==> config.mk <==
export PLATFORM = asap7
export DESIGN_NAME = edge_event_arbiter
export DESIGN_NICKNAME = d
export VERILOG_FILES = /design/src/rtl/edge_event_arbiter.sv
export SDC_FILE = /design/constraint.sdc
export NUM_CORES = 1
export LEC_CHECK = 0
export BUFFER_PORTS_ARGS = -buffer_cell BUFx2_ASAP7_75t_R
export CORE_MARGIN = 3
export CORE_UTILIZATION = 52
export CORNER = TC
export CTS_BUF_LIST = BUFx16f_ASAP7_75t_R
export DETAILED_ROUTE_END_ITERATION = 12
export PLACE_DENSITY_LB_ADDON = 0.15
export SLEW_MARGIN = 0
export SYNTH_ARGS = -nofsm -noshare
export SYNTH_HDL_FRONTEND = slang
export SYNTH_SLANG_ARGS = --single-unit
==> constraint.sdc <==
# times in ps, capacitances in fF
create_clock -name clk -period 260 [get_ports clk]
set_input_delay 0 -clock clk [delete_from_list [all_inputs] [get_ports clk]]
set_output_delay 0 -clock clk [all_outputs]
set_load 2 [all_outputs]
==> src/rtl/edge_event_arbiter.sv <==
// Edge-event scheduler: per-channel edge detect, one pending slot per channel,
// round-robin onto a valid/ready port. `EDGE_ARB_BOTH_EN adds falling-edge events.
module edge_event_arbiter #(
    parameter int N    = 4,
    parameter int ID_W = 2
) (
    input  logic            clk,
    input  logic            resetn,
    input  logic [N-1:0]    din,
    output logic            ev_valid,
    output logic [ID_W-1:0] ev_id,
    output logic            ev_edge,
    input  logic            ev_ready,
    output logic [N-1:0]    pending,
    output logic [N-1:0]    overflow,
    input  logic [N-1:0]    ovf_clr
);

    logic [N-1:0]    prev;
    logic [N-1:0]    evt;
    logic [N-1:0]    pend_clr;
    logic [N-1:0]    pend_hold;
    logic [N-1:0]    drop;
    logic [ID_W-1:0] last;
    logic [ID_W-1:0] winner;
    logic [ID_W-1:0] idx;
    logic            load;

`ifdef EDGE_ARB_BOTH_EN
    assign evt = din ^ prev;
`else
    assign evt = din & ~prev;
`endif

    assign load = (|pending) && (!ev_valid || ev_ready);

    // NOTE: every variable written here gets a default first, so no latch is inferred.
    always_comb begin
        winner = '0;
        idx    = '0;
        // Scan backwards so the closest set bit after last is the one kept.
        for (int k = N; k >= 1; k--) begin
            idx = ID_W'((int'(last) + k) % N);
            if (pending[idx]) winner = idx;
        end
    end

    assign pend_clr  = load ? ({{(N-1){1'b0}}, 1'b1} << winner) : '0;
    assign pend_hold = pending & ~pend_clr;
    assign drop      = evt & pend_hold;

    // NOTE: state is updated with non-blocking assignments so all registers see pre-edge values.
    always_ff @(posedge clk) begin
        if (!resetn) begin
            prev     <= '0;
            pending  <= '0;
            overflow <= '0;
            last     <= ID_W'(N - 1);
            ev_valid <= 1'b0;
            ev_id    <= '0;
        end else begin
            prev     <= din;
            pending  <= pend_hold | evt;
            // A new drop wins over a clear in the same cycle.
            overflow <= drop | (overflow & ~ovf_clr);
            if (load) begin
                ev_valid <= 1'b1;
                ev_id    <= winner;
                last     <= winner;
            end else if (ev_ready) begin
                ev_valid <= 1'b0;
            end
        end
    end

`ifdef EDGE_ARB_BOTH_EN
    logic [N-1:0] pend_pol;

    always_ff @(posedge clk) begin
        if (!resetn) begin
            pend_pol <= '1;
            ev_edge  <= 1'b1;
        end else begin
            // A dropped edge must not overwrite the polarity of the event still pending.
            for (int i = 0; i < N; i++) begin
                if (evt[i] && !pend_hold[i]) pend_pol[i] <= din[i];
            end
            if (load) ev_edge <= pend_pol[winner];
        end
    end
`else
    assign ev_edge = 1'b1;
`endif

endmodule

==> asap7_excerpts/config.mk <==
# Excerpt of asap7/config.mk
# A value set with ?= is a default, which the design's own settings replace.
export DONT_USE_CELLS          = *x1p*_ASAP7* *xp*_ASAP7*
export DONT_USE_CELLS          += SDF* ICG*
export PLACE_DENSITY ?= 0.60
export MIN_ROUTING_LAYER       ?= M2
export MIN_CLK_ROUTING_LAYER   ?= M4
export MAX_ROUTING_LAYER       ?= M7
==> asap7_excerpts/tech.lef <==
# Excerpt of asap7/lef/asap7_tech_1x_201209.lef
LAYER M2
  TYPE ROUTING ;
  DIRECTION HORIZONTAL ;
  WIDTH 0.018 ;
  PITCH 0.045 0.036 ;
END M2
LAYER M3
  TYPE ROUTING ;
  DIRECTION VERTICAL ;
  PITCH 0.036 ;
  WIDTH 0.018 ;
END M3
LAYER M4
  TYPE ROUTING ;
  DIRECTION HORIZONTAL ;
  PITCH 0.048 ;
  WIDTH 0.024 ;
END M4
LAYER M5
  TYPE ROUTING ;
  DIRECTION VERTICAL ;
  PITCH 0.048 ;
  WIDTH 0.024 ;
END M5
LAYER M6
  TYPE ROUTING ;
  DIRECTION HORIZONTAL ;
  PITCH 0.064 ;
  WIDTH 0.032 ;
END M6
LAYER M7
  TYPE ROUTING ;
  DIRECTION VERTICAL ;
  PITCH 0.064 ;
  WIDTH 0.032 ;
  TYPE ROUTING ;
  DIRECTION VERTICAL ;
END M7
# Excerpt of asap7/lef/asap7sc7p5t_28_R_1x_220121a.lef
SITE asap7sc7p5t
  CLASS CORE ;
  SIZE 0.054 BY 0.270 ;
END asap7sc7p5t
==> asap7_excerpts/setRC.tcl <==
# Excerpt of asap7/setRC.tcl
# kohm/um and fF/um, for estimates until the routed wires are extracted.
set_layer_rc -layer M2 -resistance 4.62311E-02 -capacitance 1.84542E-01
set_layer_rc -layer M3 -resistance 3.63251E-02 -capacitance 1.53955E-01
set_layer_rc -layer M4 -resistance 2.03083E-02 -capacitance 1.89434E-01
set_layer_rc -layer M5 -resistance 1.93005E-02 -capacitance 1.71593E-01
set_layer_rc -layer M6 -resistance 1.18619E-02 -capacitance 1.76146E-01
set_layer_rc -layer M7 -resistance 1.25311E-02 -capacitance 1.47030E-01
set_wire_rc -signal -resistance 3.23151E-02 -capacitance 1.73323E-01
set_wire_rc -clock -resistance 5.13971E-02 -capacitance 1.44549E-01
==> asap7_excerpts/cells.lib <==
/* Parts of the Liberty data used for synthesis and timing (excerpt, values as in the source).
   Cells: for some kinds of gate, the type with the most instances after synthesis (run 1). It also
   covers part of the worst setup path after layout (run 1). Delay tables are given for some arcs of
   that path, cut to the rows and columns near its slews and loads. Where several tables fit an
   arc's edges, the slowest sets its delay; tables that set no delay on this path are left out. The
   other tables are samples, cut to their first index points. All files have the units and
   conditions of the first. Other cells, attributes and tables are omitted. */
/* asap7/lib/NLDM/asap7sc7p5t_AO_RVT_TT_nldm_211120.lib.gz */
library (asap7sc7p5t_AO_RVT_TT_nldm_211120) {
  delay_model : table_lookup;
  capacitive_load_unit (1,ff);
  leakage_power_unit : "1pW";
  time_unit : "1ps";
  voltage_unit : "1V";
  nom_temperature : 25;
  nom_voltage : 0.7;
  operating_conditions (PVT_0P7V_25C) {
    process : 1;
    temperature : 25;
    voltage : 0.7;
  }
  lu_table_template (delay_template_7x7_x1) {
    variable_1 : input_net_transition;
    variable_2 : total_output_net_capacitance;
  }
  cell (AO221x1_ASAP7_75t_R) {
    area : 0.1458;
    pin (Y) {
      direction : output;
      function : "(A1 * A2) + (B1 * B2) + (C)";
      timing () {
        related_pin : "A2";
        timing_sense : positive_unate;
        timing_type : combinational;
        when : "(A1 * B1 * !B2 * !C)";
        cell_fall (delay_template_7x7_x1) {
          index_1 ("10, 20, 40");
          index_2 ("0.72, 1.44, 2.88");
          values ( \
            "30.7324, 34.3262, 40.2662", \
            "32.96, 36.5586, 42.5101", \
            "36.8443, 40.4554, 46.4079" \
          );
        }
      }
    }
    pin (A1) {
      direction : input;
      capacitance : 0.47191;
    }
    pin (A2) {
      direction : input;
      capacitance : 0.437606;
    }
    pin (B1) {
      direction : input;
      capacitance : 0.517836;
    }
    pin (B2) {
      direction : input;
      capacitance : 0.484954;
    }
    pin (C) {
      direction : input;
      capacitance : 0.481658;
    }
  }
  cell (AO22x2_ASAP7_75t_R) {
    area : 0.1458;
    pin (Y) {
      direction : output;
      function : "(A1 * A2) + (B1 * B2)";
      timing () {
        related_pin : "B1";
        timing_sense : positive_unate;
        timing_type : combinational;
        when : "(!A1 * A2 * B2)";
        cell_fall (delay_template_7x7_x1) {
          index_1 ("5, 10, 20");
          index_2 ("1.44, 2.88, 5.76");
          values ( \
            "26.075, 29.6046, 35.3945", \
            "27.6212, 31.1223, 36.8891", \
            "30.5679, 34.0833, 39.8921" \
          );
        }
      }
    }
    pin (A1) {
      direction : input;
      capacitance : 0.510194;
    }
    pin (A2) {
      direction : input;
      capacitance : 0.558678;
    }
    pin (B1) {
      direction : input;
      capacitance : 0.546109;
    }
    pin (B2) {
      direction : input;
      capacitance : 0.584891;
    }
  }
  cell (AO32x1_ASAP7_75t_R) {
    area : 0.11664;
    leakage_power () {
      value : 118.948;
    }
    pin (Y) {
      direction : output;
      function : "(A1 * A2 * A3) + (B1 * B2)";
      timing () {
        related_pin : "B1";
        timing_sense : positive_unate;
        timing_type : combinational;
        when : "(A1 * A2 * !A3 * B2)";
        cell_fall (delay_template_7x7_x1) {
          index_1 ("5, 10, 20");
          index_2 ("0.72, 1.44, 2.88");
          values ( \
            "28.1341, 31.5512, 37.2721", \
            "29.5465, 33.0748, 38.6973", \
            "32.463, 35.9005, 41.6236" \
          );
        }
      }
    }
    pin (A1) {
      direction : input;
      capacitance : 0.502399;
    }
    pin (A2) {
      direction : input;
      capacitance : 0.416872;
    }
    pin (A3) {
      direction : input;
      capacitance : 0.465327;
    }
    pin (B1) {
      direction : input;
      capacitance : 0.443051;
    }
    pin (B2) {
      direction : input;
      capacitance : 0.401133;
    }
  }
}
/* asap7/lib/NLDM/asap7sc7p5t_INVBUF_RVT_TT_nldm_220122.lib.gz */
library (asap7sc7p5t_INVBUF_RVT_TT_nldm_211120) {
  cell (INVx1_ASAP7_75t_R) {
    area : 0.04374;
    leakage_power () {
      value : 51.1588;
    }
    pin (Y) {
      direction : output;
      function : "!A";
    }
    pin (A) {
      direction : input;
      capacitance : 0.619928;
    }
  }
}
/* asap7/lib/NLDM/asap7sc7p5t_OA_RVT_TT_nldm_211120.lib.gz */
library (asap7sc7p5t_OA_RVT_TT_nldm_211120) {
  cell (OA21x2_ASAP7_75t_R) {
    area : 0.10206;
    leakage_power () {
      value : 177.822;
    }
    pin (Y) {
      direction : output;
      function : "(A1 * B) + (A2 * B)";
    }
    pin (A1) {
      direction : input;
      capacitance : 0.554684;
    }
    pin (A2) {
      direction : input;
      capacitance : 0.584891;
    }
    pin (B) {
      direction : input;
      capacitance : 0.572654;
    }
  }
}
/* asap7/lib/NLDM/asap7sc7p5t_SEQ_RVT_TT_nldm_220123.lib */
library (asap7sc7p5t_SEQ_RVT_TT_nldm_220123) {
  lu_table_template (delay_template_7x7) {
    variable_1 : input_net_transition;
    variable_2 : total_output_net_capacitance;
  }
  power_lut_template (passive_power_template_7x1) {
    variable_1 : input_transition_time;
  }
  cell (DFFHQNx1_ASAP7_75t_R) {
    area : 0.2916;
    leakage_power () {
      value : 229.737;
    }
    pin (QN) {
      direction : output;
      function : "IQN";
      timing () {
        related_pin : "CLK";
        timing_sense : non_unate;
        timing_type : rising_edge;
        cell_fall (delay_template_7x7) {
          index_1 ("10, 20, 40");
          index_2 ("1.44, 2.88, 5.76");
          values ( \
            "52.3665, 60.6831, 73.1098", \
            "55.6394, 63.9543, 76.3841", \
            "61.2689, 69.5821, 82.014" \
          );
        }
      }
    }
    pin (CLK) {
      direction : input;
      capacitance : 0.474736;
      internal_power () {
        when : "(!D * !QN)";
        fall_power (passive_power_template_7x1) {
          index_1 ("5, 10");
          values ( \
            "0.573837, 0.570405" \
          );
        }
      }
    }
    pin (D) {
      direction : input;
      capacitance : 0.558822;
    }
    ff (IQN,IQNN) {
      clocked_on : "CLK";
      next_state : "!D";
    }
  }
}
/* asap7/lib/NLDM/asap7sc7p5t_SIMPLE_RVT_TT_nldm_211120.lib.gz */
library (asap7sc7p5t_SIMPLE_RVT_TT_nldm_211120) {
  lu_table_template (delay_template_7x7_x1) {
    variable_1 : input_net_transition;
    variable_2 : total_output_net_capacitance;
  }
  cell (AND2x2_ASAP7_75t_R) {
    area : 0.08748;
    leakage_power () {
      value : 149.786;
    }
    pin (Y) {
      direction : output;
      function : "(A * B)";
    }
    pin (A) {
      direction : input;
      capacitance : 0.483326;
    }
    pin (B) {
      direction : input;
      capacitance : 0.526322;
    }
  }
  cell (OR3x1_ASAP7_75t_R) {
    area : 0.08748;
    pin (Y) {
      direction : output;
      function : "(A) + (B) + (C)";
      timing () {
        related_pin : "A";
        timing_sense : positive_unate;
        timing_type : combinational;
        cell_fall (delay_template_7x7_x1) {
          index_1 ("20, 40");
          index_2 ("1.44, 2.88");
          values ( \
            "33.2429, 39.1567", \
            "38.7962, 44.7739" \
          );
        }
      }
    }
    pin (A) {
      direction : input;
      capacitance : 0.591509;
    }
    pin (B) {
      direction : input;
      capacitance : 0.553062;
    }
    pin (C) {
      direction : input;
      capacitance : 0.553348;
    }
  }
}
* Use of the excerpt's cells after synthesis (run 1)
** Instances and area
- DFFHQNx1 :: number 17, total area 4.957 um^2
- INVx1 :: number 15, total area 0.656 um^2
- AND2x2 :: number 11, total area 0.962 um^2
- AO32x1 :: number 6, total area 0.700 um^2
- OA21x2 :: number 4, total area 0.408 um^2
- OR3x1 :: number 4, total area 0.350 um^2
- AO221x1 :: number 2, total area 0.292 um^2
- AO22x2 :: number 1, total area 0.146 um^2
- other types (12) :: number 31, total area 2.872 um^2
- all cells :: number 91, total area 11.343 um^2

* Worst setup path after layout (run 1), arc by arc
Extracted parasitics: loads include the wires, and delays are computed at the effective capacitance, not at the whole load.
** Start of the path
- Kind :: flip-flop to flip-flop
- Launch clock arrival :: 36.6 ps
** Arcs
- DFFHQNx1 :: timing arc CLK->QN, edge in and out rise->fall, wire delay to the input 0.0 ps, input slew 10.4 ps, fanout 5, load 4.12 fF, cell delay 66.0 ps, arrival at the output 102.6 ps
- OR2x2 :: timing arc A->Y, edge in and out fall->fall, wire delay to the input 0.2 ps, input slew 44.5 ps, fanout 2, load 1.76 fF, cell delay 33.4 ps, arrival at the output 136.2 ps
- AO22x2 :: timing arc B1->Y, edge in and out fall->fall, wire delay to the input 0.1 ps, input slew 13.0 ps, fanout 2, load 1.62 fF, cell delay 28.9 ps, arrival at the output 165.2 ps
- AO221x1 :: timing arc A2->Y, edge in and out fall->fall, wire delay to the input 0.2 ps, input slew 12.5 ps, fanout 3, load 2.30 fF, cell delay 38.3 ps, arrival at the output 203.8 ps
- OR3x1 :: timing arc A->Y, edge in and out fall->fall, wire delay to the input 0.2 ps, input slew 23.8 ps, fanout 2, load 1.47 fF, cell delay 34.4 ps, arrival at the output 238.3 ps
- AO32x1 :: timing arc B1->Y, edge in and out fall->fall, wire delay to the input 0.1 ps, input slew 17.2 ps, fanout 1, load 0.91 fF, cell delay 32.5 ps, arrival at the output 270.9 ps
** At the end point
- Arrival :: 271.0 ps
- Data required time :: 289.8 ps
- Path slack :: 18.8 ps

==> results.tsv, run 1 <==
stage	metric	value	unit
synth	yosysWarnings	1	
timing	setup_violations	0	
grt	grt.total_usage	2.97	%
grt	grt_max_degree	22	
synth	synthTopCellsByArea	DFFHQNx1 44%, AND2x2 8.5%, AO32x1 6.2%	
timing	slew-limit-headroom	77.2	%
clock_network	cts_tree	done	
synth	postSynthAreaPerCell	0.125	um^2
setup_path	cpPeakStageDelay	66	ps
synth	netlist_top_cells_count	17 x DFFHQNx1, 15 x INVx1, 11 x AND2x2, 7 x AND3x1	
setup_path	critical_path_required	290	ps
timing	whs	2.11	ps
setup_path	cp-start-kind	register	
timing	rsz0062_at_grt	no	
drt	drtAntennaViolNets	0	
placed_design	portBuffers	21	
synth	synth_top_area_share	43.7	%
power	leakagePower	12.8	nW
setup_path	r2r-end	overflow[2]	
drt	wl_m2	85	um
clock_network	cts_max_level	1	
die	die_y	10.7	um
final_layout	final_nets	132	
clock_network	postCtsSetupBuffers	0	
grt	grt_pass1_vias	853	
clock_network	clk_latency	37	ps
drt	via_per_inst	5.91	
die	initial_core_util	56.5	%
synth	synth_top_area_cell	DFFHQNx1	
die	core_area	20.1	um^2
drt	drcViolationCount	0	
clock_network	clk_path_buf_depth	2	
final_layout	syn2layout_area_growth	33.3	%
worst_hold_path	hp-class	in -> reg	
setup_path	critPathKind	reg -> reg	
placed_design	hpwl	203	um
timing	clock-skew-final	2.10	ps
synth	netlist_area	11.3	um^2
clock_network	cts_resized	0	
timing	slew_violations	0	
setup_path	crit_fanout	5	
drt	num_vias	899	
drt	wirelength	266	um
outcome	status	completed	
synth	synth_nets	102	
clock_network	cts_buffers	3	
setup_path	startpoint	last[1]	
timing	fin_crit_sh	92.8	%
grt	grt_pass1_wl	415	um
drt	wl_per_cell	1.75	um
drt	drt_iter0_drc	26	
setup_path	r2r-start	last[1]	
power	power.density	18000	nW/um^2
drt	wl_m4	33	um
setup_path	arrival	271	ps
final_layout	layout-drive-gt1-share	42.5	%
grt	grt_overflow_total	0	
synth	ys.flop_type	DFFHQNx1	
placed_design	gp_congestion	0.473	
clock_network	cts_num_sinks	17	
setup_path	crit_path_end	overflow[2]	
clock_network	hold_buffers	6	
synth	syn_inst	91	
setup_path	cp_slowest_cell	DFFHQNx1	
power	ir_worst_vdd	8.49	mV
die	ios	23	
die	die-width	10.7	um
setup_path	end_kind	register	
drt	firstDrtPassIters	2	
setup_path	path_cells	OR2x2 -> AO22x2 -> AO221x1 -> OR3x1 -> AO32x1	
synth	ys_ff_latch	17	
drt	m3_length	123	um
clock_network	clk_pin_slew_worst_paths	10	ps
synth	synth-async-reset-ratio	0	%
synth	ys_seq_area_share	43.7	%
timing	final_hold_viol_count	0	
synth	synth.most_common_cell	DFFHQNx1	
timing	tightestPinTransition	73.0	ps
run	drv_cap	0	
die	die-area	114	um^2
final_layout	antenna_cells	0	
setup_path	rr_worst_depth	5	
timing	timing.fmax	4.15	GHz
clock_network	cts-root-buf	BUFx16f	
power	power	273	uW
timing	tns	0	ps
timing	period_minus_slack	241	ps
setup_path	rrSetupSlack	19	ps
synth	yosysUniqueCellTypes	20	
die	rows	16	
==> registers in the layout, indices dropped and copies added (netlist names) <==
signal    cells
overflow      4
last          2
prev          4
pending       4
ev_valid      1
ev_id         2
==> per-stage QoR <==
step / worst slack, ps / utilization [%] / cell area, um^2 / std cells
2_1_floorplan: 35.3 / - / 11.3 / 91
3_3_place_gp: 30.9 / 68.2 / 13.7 / 142
3_5_place_dp: 25.9 / 68.2 / 13.7 / 142
4_1_cts: 22.9 / 75.4 / 15.1 / 152
5_1_grt: 16.7 / 75.4 / 15.1 / 152
6_report: 18.8 / 75.4 / 15.1 / 152
==> kinds of logic (layout without fill, tap and decap cells) <==
group / count (synthesis) / in the layout / synth area share [%]
and+or+nand+nor: 30 / 30 / 23.3
AOI/OAI and AO/OA: 23 / 23 / 23.9
buffers and inverters: 20 / 49 / 8.74
DFF: 17 / 17 / 43.7
other: 1 / 1 / 0.386
==> cells in the final DEF (no fill, tap or decap) <==
cell type,count
OR3x1,4
AOI221x1,2
INVx2,2
AND4x1,1
AND3x1,7
AOI21x1,1
AO21x1,6
NOR2x1,3
INVx1,16
BUFx2,27
OA21x2,4
AND2x2,11
TIEHIx1,1
AO32x1,6
DFFHQNx1,17
NAND2x1,2
BUFx3,1
BUFx16f,3
OAI21x1,1
AO221x1,2
OR2x2,2
AO22x2,1
==> metal layers <==
metal  GRT usage (%)  part of all wire, %
M2              4.92                   32
M3              5.63                   46
M4              2.25                   12
M5              1.90                  9.0
M6                 0                    0
M7                 0                    0
==> where the power goes <==
group | total, mW | switching, mW | internal, mW
clock | 0.112 | 0.0313 | 0.0805
sequential | 0.0979 | 0.00758 | 0.0903
combinational | 0.0629 | 0.0323 | 0.0306
==> layout make-up <==
cell class	count	area, um^2
clock buffers	3	0.962
inverters	17	0.773
tie cells	1	0.0437
fillers	94	4.94
flip-flops and latches	17	4.96
clock inverters	1	0.0437
repair buffers	28	2.06
well taps	32	0.933
multi-input cells	53	5.35
==> worst max-delay path: cells and delay by family, from the launching register on <==
kind / cells / cell delay [ps]
AOI/OAI and AO/OA: 3 / 100
DFF: 1 / 66
and+or+nand+nor: 2 / 68
==> worst min path at each step <==
stage	endpoint	startpoint	cells past startpoint
final	overflow[1]	ovf_clr[1]	4
after CTS	last[0]	resetn	2
after global placement	prev[1]	din[1]	2
after global routing	ev_valid	ev_ready	3
after floorplan	prev[0]	din[0]	1
after detailed placement	prev[3]	din[3]	2
No activity file was read; power rests on OpenSTA's default activity.
==> inputs of run 2 (changes only) <==
- CTS_BUF_LIST: BUFx16f_ASAP7_75t_R -> not set
- HOLD_SLACK_MARGIN: not set -> 15.0
==> results.tsv, run 2 (synthesized netlist as in run 1, its figures left out) <==
stage	metric	value	unit	change
clock_network	clk_pin_slew_worst_paths	30	ps	+19 ps
drt	wl_m2	83	um	-2.4%
die	initial_core_util	56.5	%	unchanged
drt	drcViolationCount	0		unchanged
timing	slew_violations	0		unchanged
timing	whs	20.8	ps	+18.7 ps
final_layout	nFillCells	92		-2.1%
die	die_y	10.7	um	unchanged
setup_path	end_kind	register		
setup_path	startpoint	last[1]		
drt	firstDrtPassIters	3		+1
run	drv_cap	0		unchanged
placed_design	placed_cell_area	13.7	um^2	unchanged
grt	grt_pass1_wl	445	um	+7.2%
clock_network	clk_path_buf_depth	2		unchanged
timing	slew-limit-headroom	77.1	%	-0.092 points
drt	wl_per_cell	1.63	um	-6.9%
clock_network	cts-root-buf	BUFx2		
final_layout	layout-drive-gt1-share	53.4	%	+11 points
final_layout	postLayoutCellArea	16.3	um^2	+7.9%
timing	fin_crit_sh	95.5	%	+2.8 points
grt	grt.total_usage	3.14	%	+0.17 points
setup_path	arrival	292	ps	+21 ps
timing	rsz0062_at_grt	no		
die	rows	16		unchanged
clock_network	clk_latency	45	ps	+8 ps
clock_network	cts_num_sinks	17		unchanged
drt	via_per_inst	5.63		-4.7%
drt	wl_m4	38	um	+15%
setup_path	critical_path_required	304	ps	+14 ps
die	die-width	10.7	um	unchanged
die	die-area	114	um^2	unchanged
final_layout	layout_commonest_cell	BUFx2		
setup_path	rrSetupSlack	12	ps	-7 ps
clock_network	cts_buffers	3		unchanged
timing	period_minus_slack	248	ps	+7.19 ps
die	core_area	20.1	um^2	unchanged
worst_hold_path	min_from	ovf_clr[1]		
timing	timing.fmax	4.03	GHz	-2.9%
setup_path	rr_worst_depth	6		+1
grt	grt_max_degree	22		unchanged
final_layout	antenna_cells	0		unchanged
final_layout	syn2layout_area_growth	43.8	%	
power	power.density	12700	nW/um^2	-29%
die	ios	23		unchanged
setup_path	critPathKind	reg -> reg		
drt	m3_length	152	um	+24%
timing	tightestPinTransition	73.3	ps	+0.293 ps
worst_hold_path	hp-class	in -> reg		
final_layout	final_nets	158		+20%
power	leakagePower	13.4	nW	+4.8%
final_layout	reg_top3	overflow: 4 flops, pending: 4 flops, prev: 4 flops		
setup_path	cp-start-kind	register		
clock_network	cts_tree	done		
grt	grt_pass1_vias	921		+8.0%
drt	drt_iter0_drc	26		unchanged
worst_hold_path	hold_depth	6		+2
grt	grt_overflow_total	0		unchanged
setup_path	r2r-start	last[1]		
final_layout	final_cell_mix	56 x BUFx2, 17 x DFFHQNx1, 15 x INVx1		
power	ir_worst_vdd	5.00	mV	-41%
drt	wirelength	290	um	+9.0%
timing	clock-skew-final	3.23	ps	+1.12 ps
drt	drtAntennaViolNets	0		unchanged
timing	setup_violations	0		unchanged
drt	num_vias	1003		+12%
placed_design	portBuffers	21		unchanged
timing	tns	0	ps	unchanged
timing	final_hold_viol_count	0		unchanged
outcome	status	completed		
placed_design	gp_congestion	0.473		unchanged
placed_design	hpwl	203	um	unchanged
setup_path	crit_fanout	5		unchanged
clock_network	cts_max_level	1		unchanged
run 2: cell types whose count changed in the layout (fill, tap and decap cells not counted), sizes merged:
cell,previous run,this run
BUF,31,58
INV,18,17
run 2: repair_timing:
action                                  CTS  global route
endpoints found under the hold margin    17             1
setup buffers                             0             1
hold buffers                             31             1
endpoints found under the setup margin    0             1
resized for setup                         0             0
run 2: layout make-up:
| cell class | instances | area [um^2] | area share [%] |
|---|---|---|---|
| Tap cell | 32 | 0.933 | 5.72 |
| Clock buffer | 4 | 0.292 | 1.79 |
| Multi-Input combinational cell | 53 | 5.35 | 32.8 |
| Inverter | 17 | 0.773 | 4.74 |
| Sequential cell | 17 | 4.96 | 30.4 |
| Timing Repair Buffer | 54 | 3.97 | 24.3 |
| Tie cell | 1 | 0.0437 | 0.268 |
run 2: worst max-delay path: stages (launching register included):
cell,delay [ps]
DFFHQNx1,72
OR2x2,35
AO22x2,28
AO221x1,36
OR3x1,35
BUFx3,20
AO21x1,21
run 2: stage by stage:
| step | total power, mW | instances | util (%) | setup WS [ps] |
|---|---|---|---|---|
| CTS | 0.206 | 177 | 80.9 | 6.43 |
| finish | 0.208 | 178 | 81.3 | 11.6 |
| global placement | 0.160 | 142 | 68.2 | 30.9 |
| floorplan | 0.145 | 91 | - | 35.3 |
| global route | 0.215 | 178 | 81.3 | 7.00 |
| detailed placement | 0.160 | 142 | 68.2 | 25.9 |
run 2: routing by layer:
| metal | part of all wire, % | vias to the layer above | global-route usage, % |
|---|---|---|---|
| M5 | 5.5 | 0 | 1.08 |
| M2 | 29 | 510 | 5.14 |
| M4 | 13 | 17 | 2.14 |
| M3 | 52 | 59 | 6.88 |
| M1 | - | 417 | - |
| M6 | 0 | 0 | 0 |
| M7 | 0 | - | 0 |
run 2: report_power, final:
group          switching, mW  leakage, nW  internal [mW]  total [mW]
Sequential           0.00764         3.84         0.0886      0.0963
Combinational         0.0340         9.28         0.0371      0.0711
Clock                 0.0246        0.273         0.0157      0.0403
run 2: final timing paths:
path                                    end
worst max-delay path            overflow[0]
worst min-delay path            overflow[1]
worst max register to register  overflow[0]
worst min register to register   pending[3]
==> inputs of run 3 (changes only) <==
- CORE_ASPECT_RATIO: not set -> 1.2
- RECOVER_POWER: not set -> 50
==> results.tsv, run 3 (synthesized netlist as in run 1, its figures left out) <==
stage	metric	value	unit	change
clock_network	clk_path_buf_depth	2		unchanged
final_layout	nFillCells	91		-1.1%
drt	drcViolationCount	0		unchanged
grt	grt_overflow_total	0		unchanged
clock_network	clk_pin_slew_worst_paths	28	ps	-2 ps
final_layout	antenna_cells	0		unchanged
drt	num_vias	1008		+0.50%
placed_design	hpwl	201	um	-0.69%
power	leakagePower	13.2	nW	-1.7%
clock_network	cts_buffers	3		unchanged
final_layout	syn2layout_area_growth	43.3	%	
outcome	status	completed		
worst_hold_path	min_from	resetn		
drt	firstDrtPassIters	2		-1
grt	grt_max_degree	22		unchanged
placed_design	gp_congestion	0.474		+0.19%
setup_path	cp-start-kind	register		
power	power.density	12600	nW/um^2	-1.3%
timing	rsz0062_at_grt	no		
timing	setup_violations	0		unchanged
worst_hold_path	hp-class	in -> reg		
setup_path	crit_fanout	5		unchanged
drt	via_per_inst	5.60		-0.62%
final_layout	final_nets	156		-1.3%
grt	grt_pass1_wl	437	um	-1.8%
final_layout	final_cell_mix	55 x BUFx2, 17 x DFFHQNx1, 16 x INVx1		
setup_path	critical_path_required	305	ps	about the same
setup_path	end_kind	register		
clock_network	cts_max_level	1		unchanged
timing	slew_violations	0		unchanged
timing	whs	17.5	ps	-3.29 ps
setup_path	r2r-start	last[1]		
setup_path	arrival	298	ps	+6 ps
grt	grt.total_usage	3.02	%	-0.12 points
timing	slew-limit-headroom	77.7	%	+0.64 points
timing	period_minus_slack	254	ps	+5.19 ps
die	die-area	114	um^2	+0.21%
die	die_y	11.1	um	+4.2%
clock_network	postCtsSetupBuffers	0		unchanged
drt	drtAntennaViolNets	0		unchanged
run	drv_cap	0		unchanged
clock_network	clk_latency	45	ps	about the same
die	ios	23		unchanged
final_layout	ff_latch_area	4.96	um^2	unchanged
timing	timing.fmax	3.94	GHz	-2.0%
die	initial_core_util	55.4	%	-1.1 points
clock_network	cts_tree	done		
die	die-width	10.3	um	-3.8%
drt	wirelength	279	um	-3.8%
clock_network	cts-root-buf	BUFx2		
drt	wl_per_cell	1.55	um	-4.9%
final_layout	reg_top3	overflow: 4 flops, pending: 4 flops, prev: 4 flops		
timing	fin_crit_sh	97.5	%	+2.0 points
die	core_area	20.5	um^2	+2.0%
placed_design	portBuffers	21		unchanged
timing	tightestPinTransition	71.3	ps	-2.05 ps
timing	tns	0	ps	unchanged
placed_design	place_ws	27.4	ps	+1.49 ps
die	rows	18		+2
timing	final_hold_viol_count	0		unchanged
setup_path	cpPeakStageDelay	71	ps	about the same
grt	grt_pass1_vias	956		+3.8%
final_layout	layout_commonest_cell	BUFx2		
drt	drt_iter0_drc	69		+170%
timing	fin_ws	6.43	ps	-5.19 ps
timing	clock-skew-final	3.82	ps	+0.596 ps
final_layout	multi_input_area	5.35	um^2	unchanged
final_layout	layout-drive-gt1-share	52.1	%	-1.3 points
power	ir_worst_vdd	4.00	mV	-20%
clock_network	cts_num_sinks	17		unchanged
setup_path	startpoint	last[1]		
setup_path	cp_slowest_cell	DFFHQNx1		
setup_path	path_cells	OR2x2 -> AO22x2 -> AO221x1 -> OR3x1 -> AO32x1 -> BUFx2		
setup_path	critPathKind	reg -> reg		
## run 3: what timing repair did
item	CTS	global route
setup endpoints to repair	0	0
hold buffers	30	0
gates resized for setup	0	0
endpoints found under the hold margin	17	0
## run 3: cell type report
type                    instances  area share, %
flip-flops and latches         17           30.5
repair buffers                 52           23.4
multi-input cells              53           32.9
inverters                      17           4.66
well taps                      36           6.46
clock buffers                   4           1.79
tie cells                       1          0.269
## run 3: path summary, 6_finish.rpt
check	end	slack, ps	cells past startpoint
setup / recovery	pending[2]	6	6
hold / removal	ev_valid	17	3
setup reg to reg	pending[2]	6	6
hold reg to reg	pending[1]	60	1
## run 3: metrics by stage
step	cell area (um^2)	total power, mW	util [%]	cells
after floorplan	11.3	0.145	-	91
after global placement	13.8	0.159	67.4	146
after detailed placement	13.8	0.160	67.4	146
after CTS	16.3	0.205	79.5	180
after global routing	16.3	0.211	79.4	180
final	16.3	0.204	79.4	180
## run 3: worst max-delay path, delay by kind of cell (launching register included)
kind | cells | cell delay (ps)
buffers and inverters | 1 | 19
AND/OR/NAND/NOR | 2 | 67
flip-flops | 1 | 71
AO/OA/AOI/OAI | 3 | 96
## run 3: power by group
group          total, mW  leakage (nW)  internal [mW]  switching [mW]
Combinational     0.0690          9.05         0.0354          0.0336
Sequential        0.0959          3.84         0.0886         0.00728
Clock             0.0394         0.273         0.0157          0.0237
Total              0.204          13.2          0.140          0.0646
## run 3: metal layers
metal / GRT usage (%) / vias to the layer above / routed length [um]
M7: 0 / - / 0
M6: 0 / 0 / 0
M5: 1.83 / 0 / 23
M4: 2.19 / 18 / 43
M3: 5.56 / 65 / 131
M2: 5.35 / 512 / 80
M1: - / 413 / -
